[config.mk]
export PLATFORM = ihp-sg13g2
export DESIGN_NAME = ex_ret_fifo
export DESIGN_NICKNAME = d
export VERILOG_FILES = /design/src/rtl/ex_ret_fifo.sv
export SDC_FILE = /design/constraint.sdc
export NUM_CORES = 1
export LEC_CHECK = 0
export BUFFER_PORTS_ARGS = -buffer_cell sg13g2_buf_4
export CAP_MARGIN = 0
export CORE_ASPECT_RATIO = 1.25
export CORE_MARGIN = 30
export CORE_UTILIZATION = 25
export CTS_CLUSTER_DIAMETER = 40
export DETAILED_ROUTE_END_ITERATION = 8
export HOLD_SLACK_MARGIN = 0.06
export SLEW_MARGIN = 20
export SYNTH_ARGS = -nofsm -noshare
export SYNTH_HDL_FRONTEND = slang
export SYNTH_SLANG_ARGS = --single-unit
[constraint.sdc]
create_clock -name clk -period 2.35 [get_ports clk]
set_input_delay 0.3525 -clock clk [delete_from_list [all_inputs] [get_ports clk]]
set_output_delay 0.3525 -clock clk [all_outputs]
set_load 0.005 [all_outputs]
[src/rtl/ex_ret_fifo.sv]
// ex_ret_fifo: buffer between the execute stage and retire.
// Completed ops are queued in order and the head entry is presented
// combinationally to retire. A retire flush empties the queue.
//
// Optional build macro: QU_EX_RET_FIFO_BYPASS_EN
//   When defined, a push into an empty queue that retire accepts in the
//   same cycle goes straight to the outputs and is not stored.
//
// Ports
//   clk, rst          clock, asynchronous active-high reset
//   push_en           execute presents a completed op
//   push_value        execute result
//   push_comp_result  branch comparison outcome
//   push_op           reservation-station cell (valid when op.optype[0])
//   pop_ready         retire accepts the head entry
//   flush             mispredict flush from retire
//   value_out         head result
//   comp_result_out   head comparison result
//   op_out            head cell, all-zero bubble when empty
//   full, empty       occupancy flags
//   count             occupied entries
//   overflow_err      sticky dropped-push flag

package ex_ret_fifo_pkg;

  typedef logic [31:0] phy_rf_data_t;

  typedef struct packed {
    logic [3:0] optype;
    logic [5:0] dst;
    logic [5:0] src_a;
    logic [5:0] src_b;
  } uop_t;

  typedef struct packed {
    uop_t       op;
    logic [3:0] rob_tag;
  } res_st_cell_t;

endpackage

module ex_ret_fifo
  import ex_ret_fifo_pkg::*;
#(
  parameter int unsigned DEPTH = 4
) (
  input  logic                              clk,
  input  logic                              rst,
  input  logic                              push_en,
  input  logic [$bits(phy_rf_data_t)-1:0]   push_value,
  input  logic                              push_comp_result,
  input  logic [$bits(res_st_cell_t)-1:0]   push_op,
  input  logic                              pop_ready,
  input  logic                              flush,
  output logic [$bits(phy_rf_data_t)-1:0]   value_out,
  output logic                              comp_result_out,
  output logic [$bits(res_st_cell_t)-1:0]   op_out,
  output logic                              full,
  output logic                              empty,
  output logic [$clog2(DEPTH):0]            count,
  output logic                              overflow_err
);

  localparam int unsigned PTR_W = $clog2(DEPTH);
  localparam int unsigned CNT_W = PTR_W + 1;
  localparam int unsigned VAL_W = $bits(phy_rf_data_t);
  localparam int unsigned OP_W  = $bits(res_st_cell_t);

  res_st_cell_t            push_cell;
  logic                    push_valid;
  logic                    push_acc;
  logic                    pop;
  logic                    bypass;
  logic                    wr_en;
  logic [PTR_W-1:0]        wr_ptr;
  logic [PTR_W-1:0]        rd_ptr;

  phy_rf_data_t            val_mem  [DEPTH];
  logic                    comp_mem [DEPTH];
  res_st_cell_t            op_mem   [DEPTH];

  // Decode of the incoming cell and handshake qualifiers
  assign push_cell  = res_st_cell_t'(push_op);
  assign push_valid = push_en & push_cell.op.optype[0];
  assign push_acc   = push_valid & ~full & ~flush;
  assign pop        = ~empty & pop_ready & ~flush;

`ifdef QU_EX_RET_FIFO_BYPASS_EN
  // Empty queue and retire ready: forward push data without storing it
  assign bypass = empty & push_acc & pop_ready & ~rst;
`else
  assign bypass = 1'b0;
`endif

  assign wr_en = push_acc & ~bypass;

  // Flags depend only on the registered count
  assign full  = (count == CNT_W'(DEPTH));
  assign empty = (count == '0);

  // Pointer, occupancy and error state
  always_ff @(posedge clk or posedge rst) begin
    if (rst) begin
      wr_ptr       <= '0;
      rd_ptr       <= '0;
      count        <= '0;
      overflow_err <= 1'b0;
    end else if (flush) begin
      wr_ptr <= '0;
      rd_ptr <= '0;
      count  <= '0;
    end else begin
      if (wr_en) wr_ptr <= wr_ptr + PTR_W'(1);
      if (pop)   rd_ptr <= rd_ptr + PTR_W'(1);
      count <= count + CNT_W'(wr_en) - CNT_W'(pop);
      // A valid op arriving while full is lost, even if a pop frees a slot
      if (push_valid && full) overflow_err <= 1'b1;
    end
  end

  // Entry storage, no reset needed since contents behind rd_ptr are unused
  always_ff @(posedge clk) begin
    if (wr_en) begin
      val_mem[wr_ptr]  <= push_value;
      comp_mem[wr_ptr] <= push_comp_result;
      op_mem[wr_ptr]   <= push_cell;
    end
  end

  // Head presentation: bypass data, stored head, or zero bubble
  always_comb begin
    value_out       = '0;
    comp_result_out = 1'b0;
    op_out          = '0;
    if (bypass) begin
      value_out       = push_value;
      comp_result_out = push_comp_result;
      op_out          = push_op;
    end else if (!empty) begin
      value_out       = VAL_W'(val_mem[rd_ptr]);
      comp_result_out = comp_mem[rd_ptr];
      op_out          = OP_W'(op_mem[rd_ptr]);
    end
  end

endmodule

# Word-level counts from Yosys, hierarchy flattened
# Memories as Yosys holds them, arrays and structs flattened.
# Index checks and enable logic that the tools add are counted.
[op_classes]
n_addsub = 4
n_eq_ne = 1
mux = 10
bitwise = 8
reduce_logical = 5
[ops]
columns = ["operator", "count"]
rows = [
  ["32-bit 2-to-1 mux", 1],
  ["26-bit 2-to-1 mux", 1],
  ["2-bit 2-to-1 mux", 4],
  ["1-bit AND", 5],
  ["2-bit by 1-bit adder with 2-bit output (second input constant)", 2],
  ["2-bit nonzero test", 2],
  ["3-bit by 1-bit adder with 3-bit output", 1],
  ["3-bit equality test (second input constant)", 1],
  ["3-bit logical NOT", 1],
  ["1-bit 2-to-1 mux", 3],
  ["3-bit 2-to-1 mux", 1],
  ["1-bit NOT", 3],
  ["3-bit by 1-bit subtractor with 3-bit output", 1],
  ["2-bit AND reduction", 1],
  ["1-bit logical AND", 1],
]
[totals]
reg_bits = 8
mem_bits_rw = 236
inputBits = 64
out_inout_bits = 65
elab_cells = 35
memories = 3
[memory_table]
columns = ["name", "depth", "word_bits", "rd", "rd_ports_with_merged_regs", "write_ports", "line_no", "source"]
rows = [
  ["val_mem", 4, 32, 1, 0, 1, "78", "phy_rf_data_t val_mem [DEPTH];"],
  ["op_mem", 4, 26, 1, 0, 1, "80", "res_st_cell_t op_mem [DEPTH];"],
  ["comp_mem", 4, 1, 1, 0, 1, "79", "logic comp_mem [DEPTH];"],
]

# Logic depth before layout (Yosys ltp)
# Gate-level depths: netlist of run 1.
[depth]
word_depth = 7
depth_mapped = 8
ltp_nobuf = 4

# Worst setup path after synthesis of run 1
# No wires, ideal clock.
[synth_path]
path_type = "register to output"
startpoint = "register rd_ptr[0]"
endpoint = "output value_out[23]"
arrival_ns = 0.813
required_ns = 1.997
path_slack_ns = 1.185
stages_incl_launch_ff = 5
path_buffers = 2
path_cell_list = "dfrbpq_1 -> buf_2 -> buf_2 -> mux4_1 -> nor2b_1"
[synth_between]
elab_chain_cells = 2
[synth_rtl]
columns = ["element", "line_no", "source"]
rows = [
  ["from (decl)", "76", "logic [PTR_W-1:0] rd_ptr;"],
  ["from (signal assigned)", "114", "if (pop) rd_ptr <= rd_ptr + PTR_W'(1);"],
  ["memory 4 x 32 bit", "-", ""],
  ["32-bit 2-to-1 mux", "139", "end else if (!empty) begin"],
  ["to (decl)", "55", "output logic [$bits(phy_rf_data_t)-1:0] value_out,"],
]
# Every way passes these cells.

# Final worst setup path of run 1
[layout_path]
startpoint = "register rd_ptr[1]"
endpoint = "output op_out[22]"
[layout_between]
elab_chain_cells = 2
[layout_rtl]
columns = ["element", "line_no", "source"]
rows = [
  ["memory 4 x 26 bit", "-", ""],
  ["26-bit 2-to-1 mux", "139", ""],
  ["to (decl)", "57", "output logic [$bits(res_st_cell_t)-1:0] op_out,"],
]
# Every way passes these cells.

==> metrics list, run 1 <==
- The number of max-slew violations in the final report came to 0.
* Fraction of the yosys area taken by sequential cells: 0.579
- After the last flow step, the layout net total stands at 1,220.
- Yosys instantiated no cell more often than sg13g2_dfrbpq_1.
- The initial utilization of the core area, before any placement, comes to 0.254.
- TritonCTS built the clock tree.
* Leakage power: 3.61 uW
- In this run the tool buffered the top-level ports with 128 buffer cells.
* Parity-gate share of the synthesized area counting xor and xnor cells: 0.00281
- FMAX: 0.524 GHz
* Number of sinks handled by clock tree synthesis: 244
- Entering global routing, the biggest net connects 9 pins.
- Compared with the post-synthesis result, the final layout area differs by 32.8%.
- After global routing the overflow that remains totals 0.
- Power spread over the standard cell area amounts to 526 mW/mm2.
* Fraction of the cycle the final worst path needs: 0.812
* Core box area: 0.0814 mm2
* Fraction of final layout cells with drive strength greater than 1: 0.214
* Clock-pin slew reported for the worst setup and hold paths after clock tree synthesis: 0.02 ns
- The clock passes through at most 3 buffers.
* Worst Hold End: wr_ptr[1]
* Reg-to-reg slack, setup: 0.76 ns
- Setup repair after global routing left no endpoint under its margin.
- Post-CTS timing repair inserted 0 buffers for setup.
- The biggest area contributor in the post-synthesis netlist is sg13g2_dfrbpq_1.
* Post-route DRC: 0
- The count of nets left with antenna violations once routing finished came out at 0.
* Post-synthesis instance area: 0.0206 mm2
* Global Route Usage Sum: 0.0428
* Cell area after layout: 0.0274 mm2
- The worst hold path belongs to the class in -> reg.
- For this run, the number of Yosys warnings is 1.
* Number of buffers added by the clock tree synthesis step: 65
- Endpoint required time on the critical path: 2.00 ns
* Post-synthesis instance total: 707
- Count of instances resized after the clock tree is built: 0
- IO Pins: 129
- Largest family of logic cells by synthesized area: multiplexers
* Portion of synthesized cell area occupied by the leading cell type: 0.579
- STA classifies the critical path startpoint as a register.
- Counting instances in the post-synthesis netlist gives the leading cell types as 244 x sg13g2_dfrbpq_1, 232 x sg13g2_mux2_1, 62 x sg13g2_nor2b_1, 59 x sg13g2_mux4_1, 20 x sg13g2_buf_8.
* Data arrival time of the critical path: 1.56 ns
* Number of design-rule violations left by the first detailed-router iteration: 216
* Root buffer cell: sg13g2_buf_16
- The number of failing hold endpoints at the final stage came to 0.
- The die is 317 um wide.
- In this run the most critical hold path is launched from flush.
- On the final layout, the worst clock skew is 0.00662 ns.
* Final routed wire length divided by cell count: 32.4 um
* Launch instance of the worst register-to-register path: count[0]
- The clock period could shrink to roughly 1.9 ns.
* Critical path fanouts, max: 8
- Result of the run: finished clean
* Cells on Worst Hold Path: 2
- Metal2 wire length: 19,100 um
- For the final routed database, the setup TNS stands at 0 ns.
- Count of endpoints failing setup in the final report: 0
- Before antenna repair, the detailed router went through 4 iterations.
* Routability-driven placement congestion ratio: 0.518
- Detailed-route vias per instance: 5.47
* Max-fanout violation count: 0
- ANT cells: 0
- Quantity of hold-fixing buffers added after cts: 0
* Max-slew headroom at the worst pin: 0.851
- Reg2Reg Capture Point: val_mem[0][3]
- Clock latency on the worst-skew pair, taken at its later pin, is 0.28 ns.
* Routed wl Metal3: just under 20,000 um
* Yosys reg bits: 244
- During tapcell insertion the tool placed 0 well taps.
- Mux share of post-synthesis cell area: 0.313
- Simple-gate area share of the yosys netlist: 0.0439
* Total cell area at the placement stage: ~0.024 mm2
* Top layer in use: Metal4
- Ranked by total cell area, the synthesized netlist is headed by sg13g2_dfrbpq_1 58%, sg13g2_mux2_1 20%, sg13g2_mux4_1 11%, sg13g2_nor2b_1 2.7%, sg13g2_buf_8 2.3%.
- Each instance of the synthesized netlist takes up on average between 20 and 30 um2.
* Critical setup path kind: reg -> out
* Via count of the first global-routing pass: 7,595
* Antenna violations before repair: 0
* Die Y-Extent: between 300 and 400 um
- Depth of the worst register-to-register path: 8
- For the pin with the worst max-slew slack, the measured transition is ~0.37 ns.
* H-tree levels: 3
- The first global-routing pass estimated between 50,000 and 60,000 um of wire.
* Max Cap Viol: 0
- The fraction of the mapped netlist area in compound gates is 0.00519.
- HPWL reported at the end of detailed placement: just under 30,000 um
- Overall via count from detail_route: 6,557
- The die covers approximately 0.12 mm2.
* Crit. End Element: primary output
- Unique cell type count in the Yosys netlist: 30
- IR Drop Worst-Case VDD: 0.00787 V
- Final WL: 38,900 um
* Row Count: 84
- Metal4 wire length: 225 um
* Synth Flop Type: sg13g2_dfrbpq_1
==> critical path: stages (launching register included) <==
cell and delay (ns):
sg13g2_dfrbpq_1 0.31, sg13g2_buf_2 0.23, sg13g2_buf_1 0.29, sg13g2_mux4_1 0.20, sg13g2_nor2b_1 0.14, sg13g2_buf_4 0.11
==> routing by layer <==
metal,vias to the layer above,GRT usage
Metal5,-,0
Metal4,0,0
Metal3,46,0.0763
Metal2,2958,0.0967
Metal1,3553,-
==> sequential cells by signal (all words and copies together), names as in the netlist <==
signal and flops:
comp_mem 4, val_mem 128, op_mem 104, overflow_err 1, rd_ptr 2, wr_ptr 2
count 3
==> cells in the final DEF (no fill, tap or decap), types with 5 or more instances in the layout <==
cell / count
sg13g2_dfrbpq_1: 244
sg13g2_tiehi: 236
sg13g2_mux2_1: 232
sg13g2_buf_4: 138
sg13g2_buf_16: 70
sg13g2_nor2b_1: 62
sg13g2_mux4_1: 59
sg13g2_buf_1: 50
sg13g2_inv_1: 14
sg13g2_buf_8: 14
sg13g2_buf_2: 11
sg13g2_inv_4: 10
sg13g2_nor2_1: 8
sg13g2_inv_2: 8
sg13g2_nand2_1: 5
sg13g2_a21oi_1: 5
sg13g2_nand2b_1: 5
==> per-stage QoR <==
step                power [uW]   util  hold WS (ns)  cells  worst slack (ns)
floorplan                 7560      -         0.262    942              1.18
global placement          7890  0.292         0.275   1089             0.682
detailed placement        7910  0.292         0.278   1089             0.686
CTS                      14500  0.337         0.169   1199             0.326
global route             14800  0.337         0.180   1199             0.231
finish                   14400  0.337         0.227   1199             0.442
==> kinds of logic (layout without fill, tap and decap cells) <==
family	count (synthesis)	in the layout
xor gates and xnor gates	4	4
muxes	291	291
and+or+nand+nor	99	99
AOI/OAI and AO/OA	10	10
buffers and inverters	58	315
DFF	244	244
other	1	236
==> cell type report <==
cell class	instances	area, um2
clock buffer	82	3460
clock inverter	28	221
fill	5000	54000
inverter	4	21.8
multi-input combinational	404	7530
sequential	244	12000
tie	236	1710
timing repair buffer	201	2510
==> worst max-delay path by stage <==
stage	startpoint	to	slack (ns)	depth (start not counted)
after global placement	rd_ptr[1]	op_out[22]	0.68	5
after global routing	count[0]	op_out[1]	0.23	7
final	rd_ptr[1]	op_out[22]	0.44	5
after detailed placement	rd_ptr[1]	op_out[22]	0.69	5
after floorplan	rd_ptr[0]	value_out[23]	1.18	4
after CTS	rd_ptr[1]	op_out[22]	0.33	5
==> report_power, final <==
| part | total [uW] | switching [uW] | internal [uW] |
|---|---|---|---|
| logic | 1090 | 325 | 763 |
| registers | 6780 | 237 | 6550 |
| clock network | 6540 | 1780 | 4750 |
| total | 14400 | 2350 | 12100 |
Power figures use the tool's default switching activity.
==> run 2: changes to the inputs <==
clock period = 2 ns   (was 2.35 ns; I/O delays follow)
==> run 2 against run 1 <==
Against the previous run:
- the run now ends with fanout limit unresolved
- clock skew increased by 0.0061 ns
- largest power group is now the clock network
- critical path type unchanged
- highest routed layer unchanged
- first-iteration DRC count is 5.6% lower
- via count rose by 0.76%
- core utilization is 0.73 points higher
==> metrics list, run 2 (same netlist as run 1, synthesis figures left out) <==
- The via-per-instance ratio is 5.45 (was 5.47).
* Cell area after layout: 0.0280 mm2 (was 0.0274 mm2)
- Max Cap Viol: 0 (unchanged)
* Number of buffers added by the clock tree synthesis step: 74 (was 65)
* Global-route wire length before repair: 59,600 um (was 58,200 um)
* Final WL: 39,800 um (was 38,900 um)
- The share of total power in combinational logic was 0.072 (was 0.076).
- Net switching power figure: 2870 uW (was 2350 uW)
* Count of instances resized after the clock tree is built: 0 (unchanged)
* Overall via count from detail_route: 6,607 (was 6,557)
- Derived from the worst setup path, the maximum achievable clock frequency is 0.558 GHz.
- Count of port buffers added during placement: 128 (unchanged)
- IO Pins: 129 (unchanged)
- The number of post-CTS setup repair buffers came to 0 (unchanged).
* Sequential cell fraction of total power: 0.449 (was 0.471)
* Largest clock skew in the final design: 0.0127 ns (was 0.00662 ns)
* Worst-skew pair later-pin latency: 0.31 ns (was 0.28 ns)
- Initial cell density of the core: 0.254 (unchanged)
* First-pass iteration count of the detailed router: 4 (unchanged)
- Most common library cell in the layout ignoring fill and taps: sg13g2_dfrbpq_1 (unchanged)
- The master cell of the clock root buffer was sg13g2_buf_16 (unchanged).
- The max-fanout violation count is 1 (was 0).
* CTS Buffer Depth: 3 (unchanged)
- Clock-pin slew reported for the worst setup and hold paths after clock tree synthesis: 0.02 ns (about the same)
* Crit. End Element: primary output (unchanged)
- The global placer's final weighted congestion is 0.522 (was 0.518).
- The power density over the cells is 635 mW/mm2 (was 526 mW/mm2).
* Critical setup path kind: reg -> out (unchanged)
- The number of global-route vias before repair came to 7,721 (was 7,595).
- Slew at the pin closest to its max-slew limit: 0.304 ns (was 0.373 ns)
- The vertical extent of the die was 381 um (unchanged).
* Launching element type of the critical path: register (unchanged)
* Tap cells: 0 (unchanged)
* H-tree levels: 4 (was 3)
- The pin count of the biggest net entering global routing is 17 (was 9).
* IR Drop Worst-Case VDD: 0.00522 V (was 0.00787 V)
- The violation count after the first detailed-routing iteration is 204 (was 216).
- The sum of Metal4 wire segment lengths after detailed routing came to 187 um (was 225 um).
* HPWL reported at the end of detailed placement: 30,300 um (was 29,300 um)
- The worst-path maximum fanout came to 8 (unchanged).
* Final global-route overflow total: 0 (unchanged)
* Total cell area at the placement stage: 0.0239 mm2 (was 0.0237 mm2)
- Final routed wire length divided by cell count: 32.8 um (was 32.4 um)
* ANT nets after route: 0 (unchanged)
* Endpoint required time on the critical path: 1.70 ns (was 2.00 ns)
* Number of flip-flops in the largest register: 128 (unchanged)
* Antenna violations before repair: 0 (unchanged)
* Worst Slack Setup Final: 0.208 ns (was 0.442 ns)
* Fraction of the cycle the final worst path needs: 0.896
- Unrepaired setup endpoints after global routing: false (unchanged).
* Clock power share: 0.480 (was 0.454)
* Top flop regs: val_mem x128, op_mem x104, comp_mem x4 (unchanged)
- The number of failing hold endpoints at the final stage is 0 (unchanged).
* ANT cells: 0 (unchanged)
* Data arrival time of the critical path: 1.49 ns (was 1.56 ns)
- The total DRC errors in the routed layout came to 0 (unchanged).
* Total Die Area: 0.121 mm2 (unchanged)
- The Metal3 wirelength from detailed routing is 20,900 um (was 19,500 um).
* Area added between synthesis and finish: 35.7% (was 32.8%)
* Fraction of final layout cells with drive strength greater than 1: 0.228 (was 0.214)
- The cell internal power dissipation came to 14,900 uW (was 12,100 uW).
* Count of endpoints failing setup in the final report: 0 (unchanged)
- Filler instances: 4,949 (was 5,000)
- The sum of negative setup slack was 0 ns (unchanged).
- Row Count: 84 (unchanged)
* Global Route Usage Sum: 0.0439 (was 0.0428)
- Min-Delay Path Class: in -> reg (unchanged)
- The post-placement worst setup slack came to 0.480 ns (was 0.686 ns).
* Leakage power: 3.59 uW (was 3.61 uW)
- The checks that failed: fanout limit.
- Metal2 wire length: 18,800 um (was 19,100 um)
* Result of the run: finished with violations (was finished clean)
- Final net count: 1,237 (was 1,220)
- The standard cell core area came to 0.0814 mm2 (unchanged).
- Horizontal die dimension: 317 um (unchanged)
- Subtracting the final worst setup slack from the clock period gives 1.79 ns.
- Switch share: 0.161 (was 0.163)
- The number of max-slew violations in the final report came to 0 (unchanged).
- The clock sink count came to 244 (unchanged).
- The remaining max-slew budget at the tightest pin came to 0.879 (was 0.851).
- Quantity of hold-fixing buffers added after cts: 0 (unchanged)
- Register with the most flip-flops: val_mem (unchanged)
- The CTS tree is built (unchanged).
- Tightest hold margin: 0.141 ns (was 0.227 ns)
- Highest-count cells in the layout ignoring fill and taps: 244 x sg13g2_dfrbpq_1, 236 x sg13g2_tiehi, 232 x sg13g2_mux2_1 (unchanged).
-- run 2: changes by cell type in the layout (fill, tap and decap cells not counted), sizes merged --
cell,before,now
inv,32,30
buf,283,299
-- run 2: metrics by stage --
stage                      util  power, uW  instances
final                     0.344      17800       1213
after global routing      0.344      18300       1213
after floorplan               -       8880        942
after detailed placement  0.294       9300       1097
after global placement    0.294       9280       1097
after CTS                 0.344      17900       1213
-- run 2: layer usage --
metal / part of all wire / up-vias / global-route usage
Metal4: 0.0047 / 0 / 0.0000708
Metal5: 0 / - / 0
Metal1: - / 3583 / -
Metal2: 0.47 / 2990 / 0.0942
Metal3: 0.52 / 34 / 0.0821
-- run 2: layout make-up --
class	instances	area, um2	share of cell area
Inverter	4	21.8	0.000777
Sequential cell	244	12000	0.427
Clock buffer	90	3930	0.140
Clock inverter	26	181	0.00648
Timing Repair Buffer	209	2680	0.0956
Multi-Input combinational cell	404	7530	0.269
Tie cell	236	1710	0.0612
-- run 2: critical path: stages (launching register included) --
cell             delay, ns
sg13g2_dfrbpq_1       0.23
sg13g2_nor3_1         0.17
sg13g2_buf_2          0.21
sg13g2_buf_2          0.19
sg13g2_buf_1          0.21
sg13g2_nor2b_1        0.08
sg13g2_buf_4          0.09
-- run 2: final timing paths --
path                            slack [ns]     startpoint            end  cells past startpoint
worst max-delay path                  0.21       count[2]     op_out[18]                      6
worst min-delay path                  0.14          flush      wr_ptr[1]                      2
worst max register to register        0.64       count[1]  val_mem[3][4]                      6
worst min register to register        0.28  op_mem[2][22]  op_mem[2][22]                      1
max in group asynchronous             1.56            rst      rd_ptr[1]                      2
min in group asynchronous             0.41            rst      wr_ptr[0]                      2
-- run 2: power groups by stage --
stage	sequential (uW)	clock, uW	combinational (uW)
global placement	8020	0	1260
floorplan	7910	0	979
global route	8050	8850	1390
CTS	8000	8610	1290
detailed placement	8040	0	1270
finish	7980	8530	1270
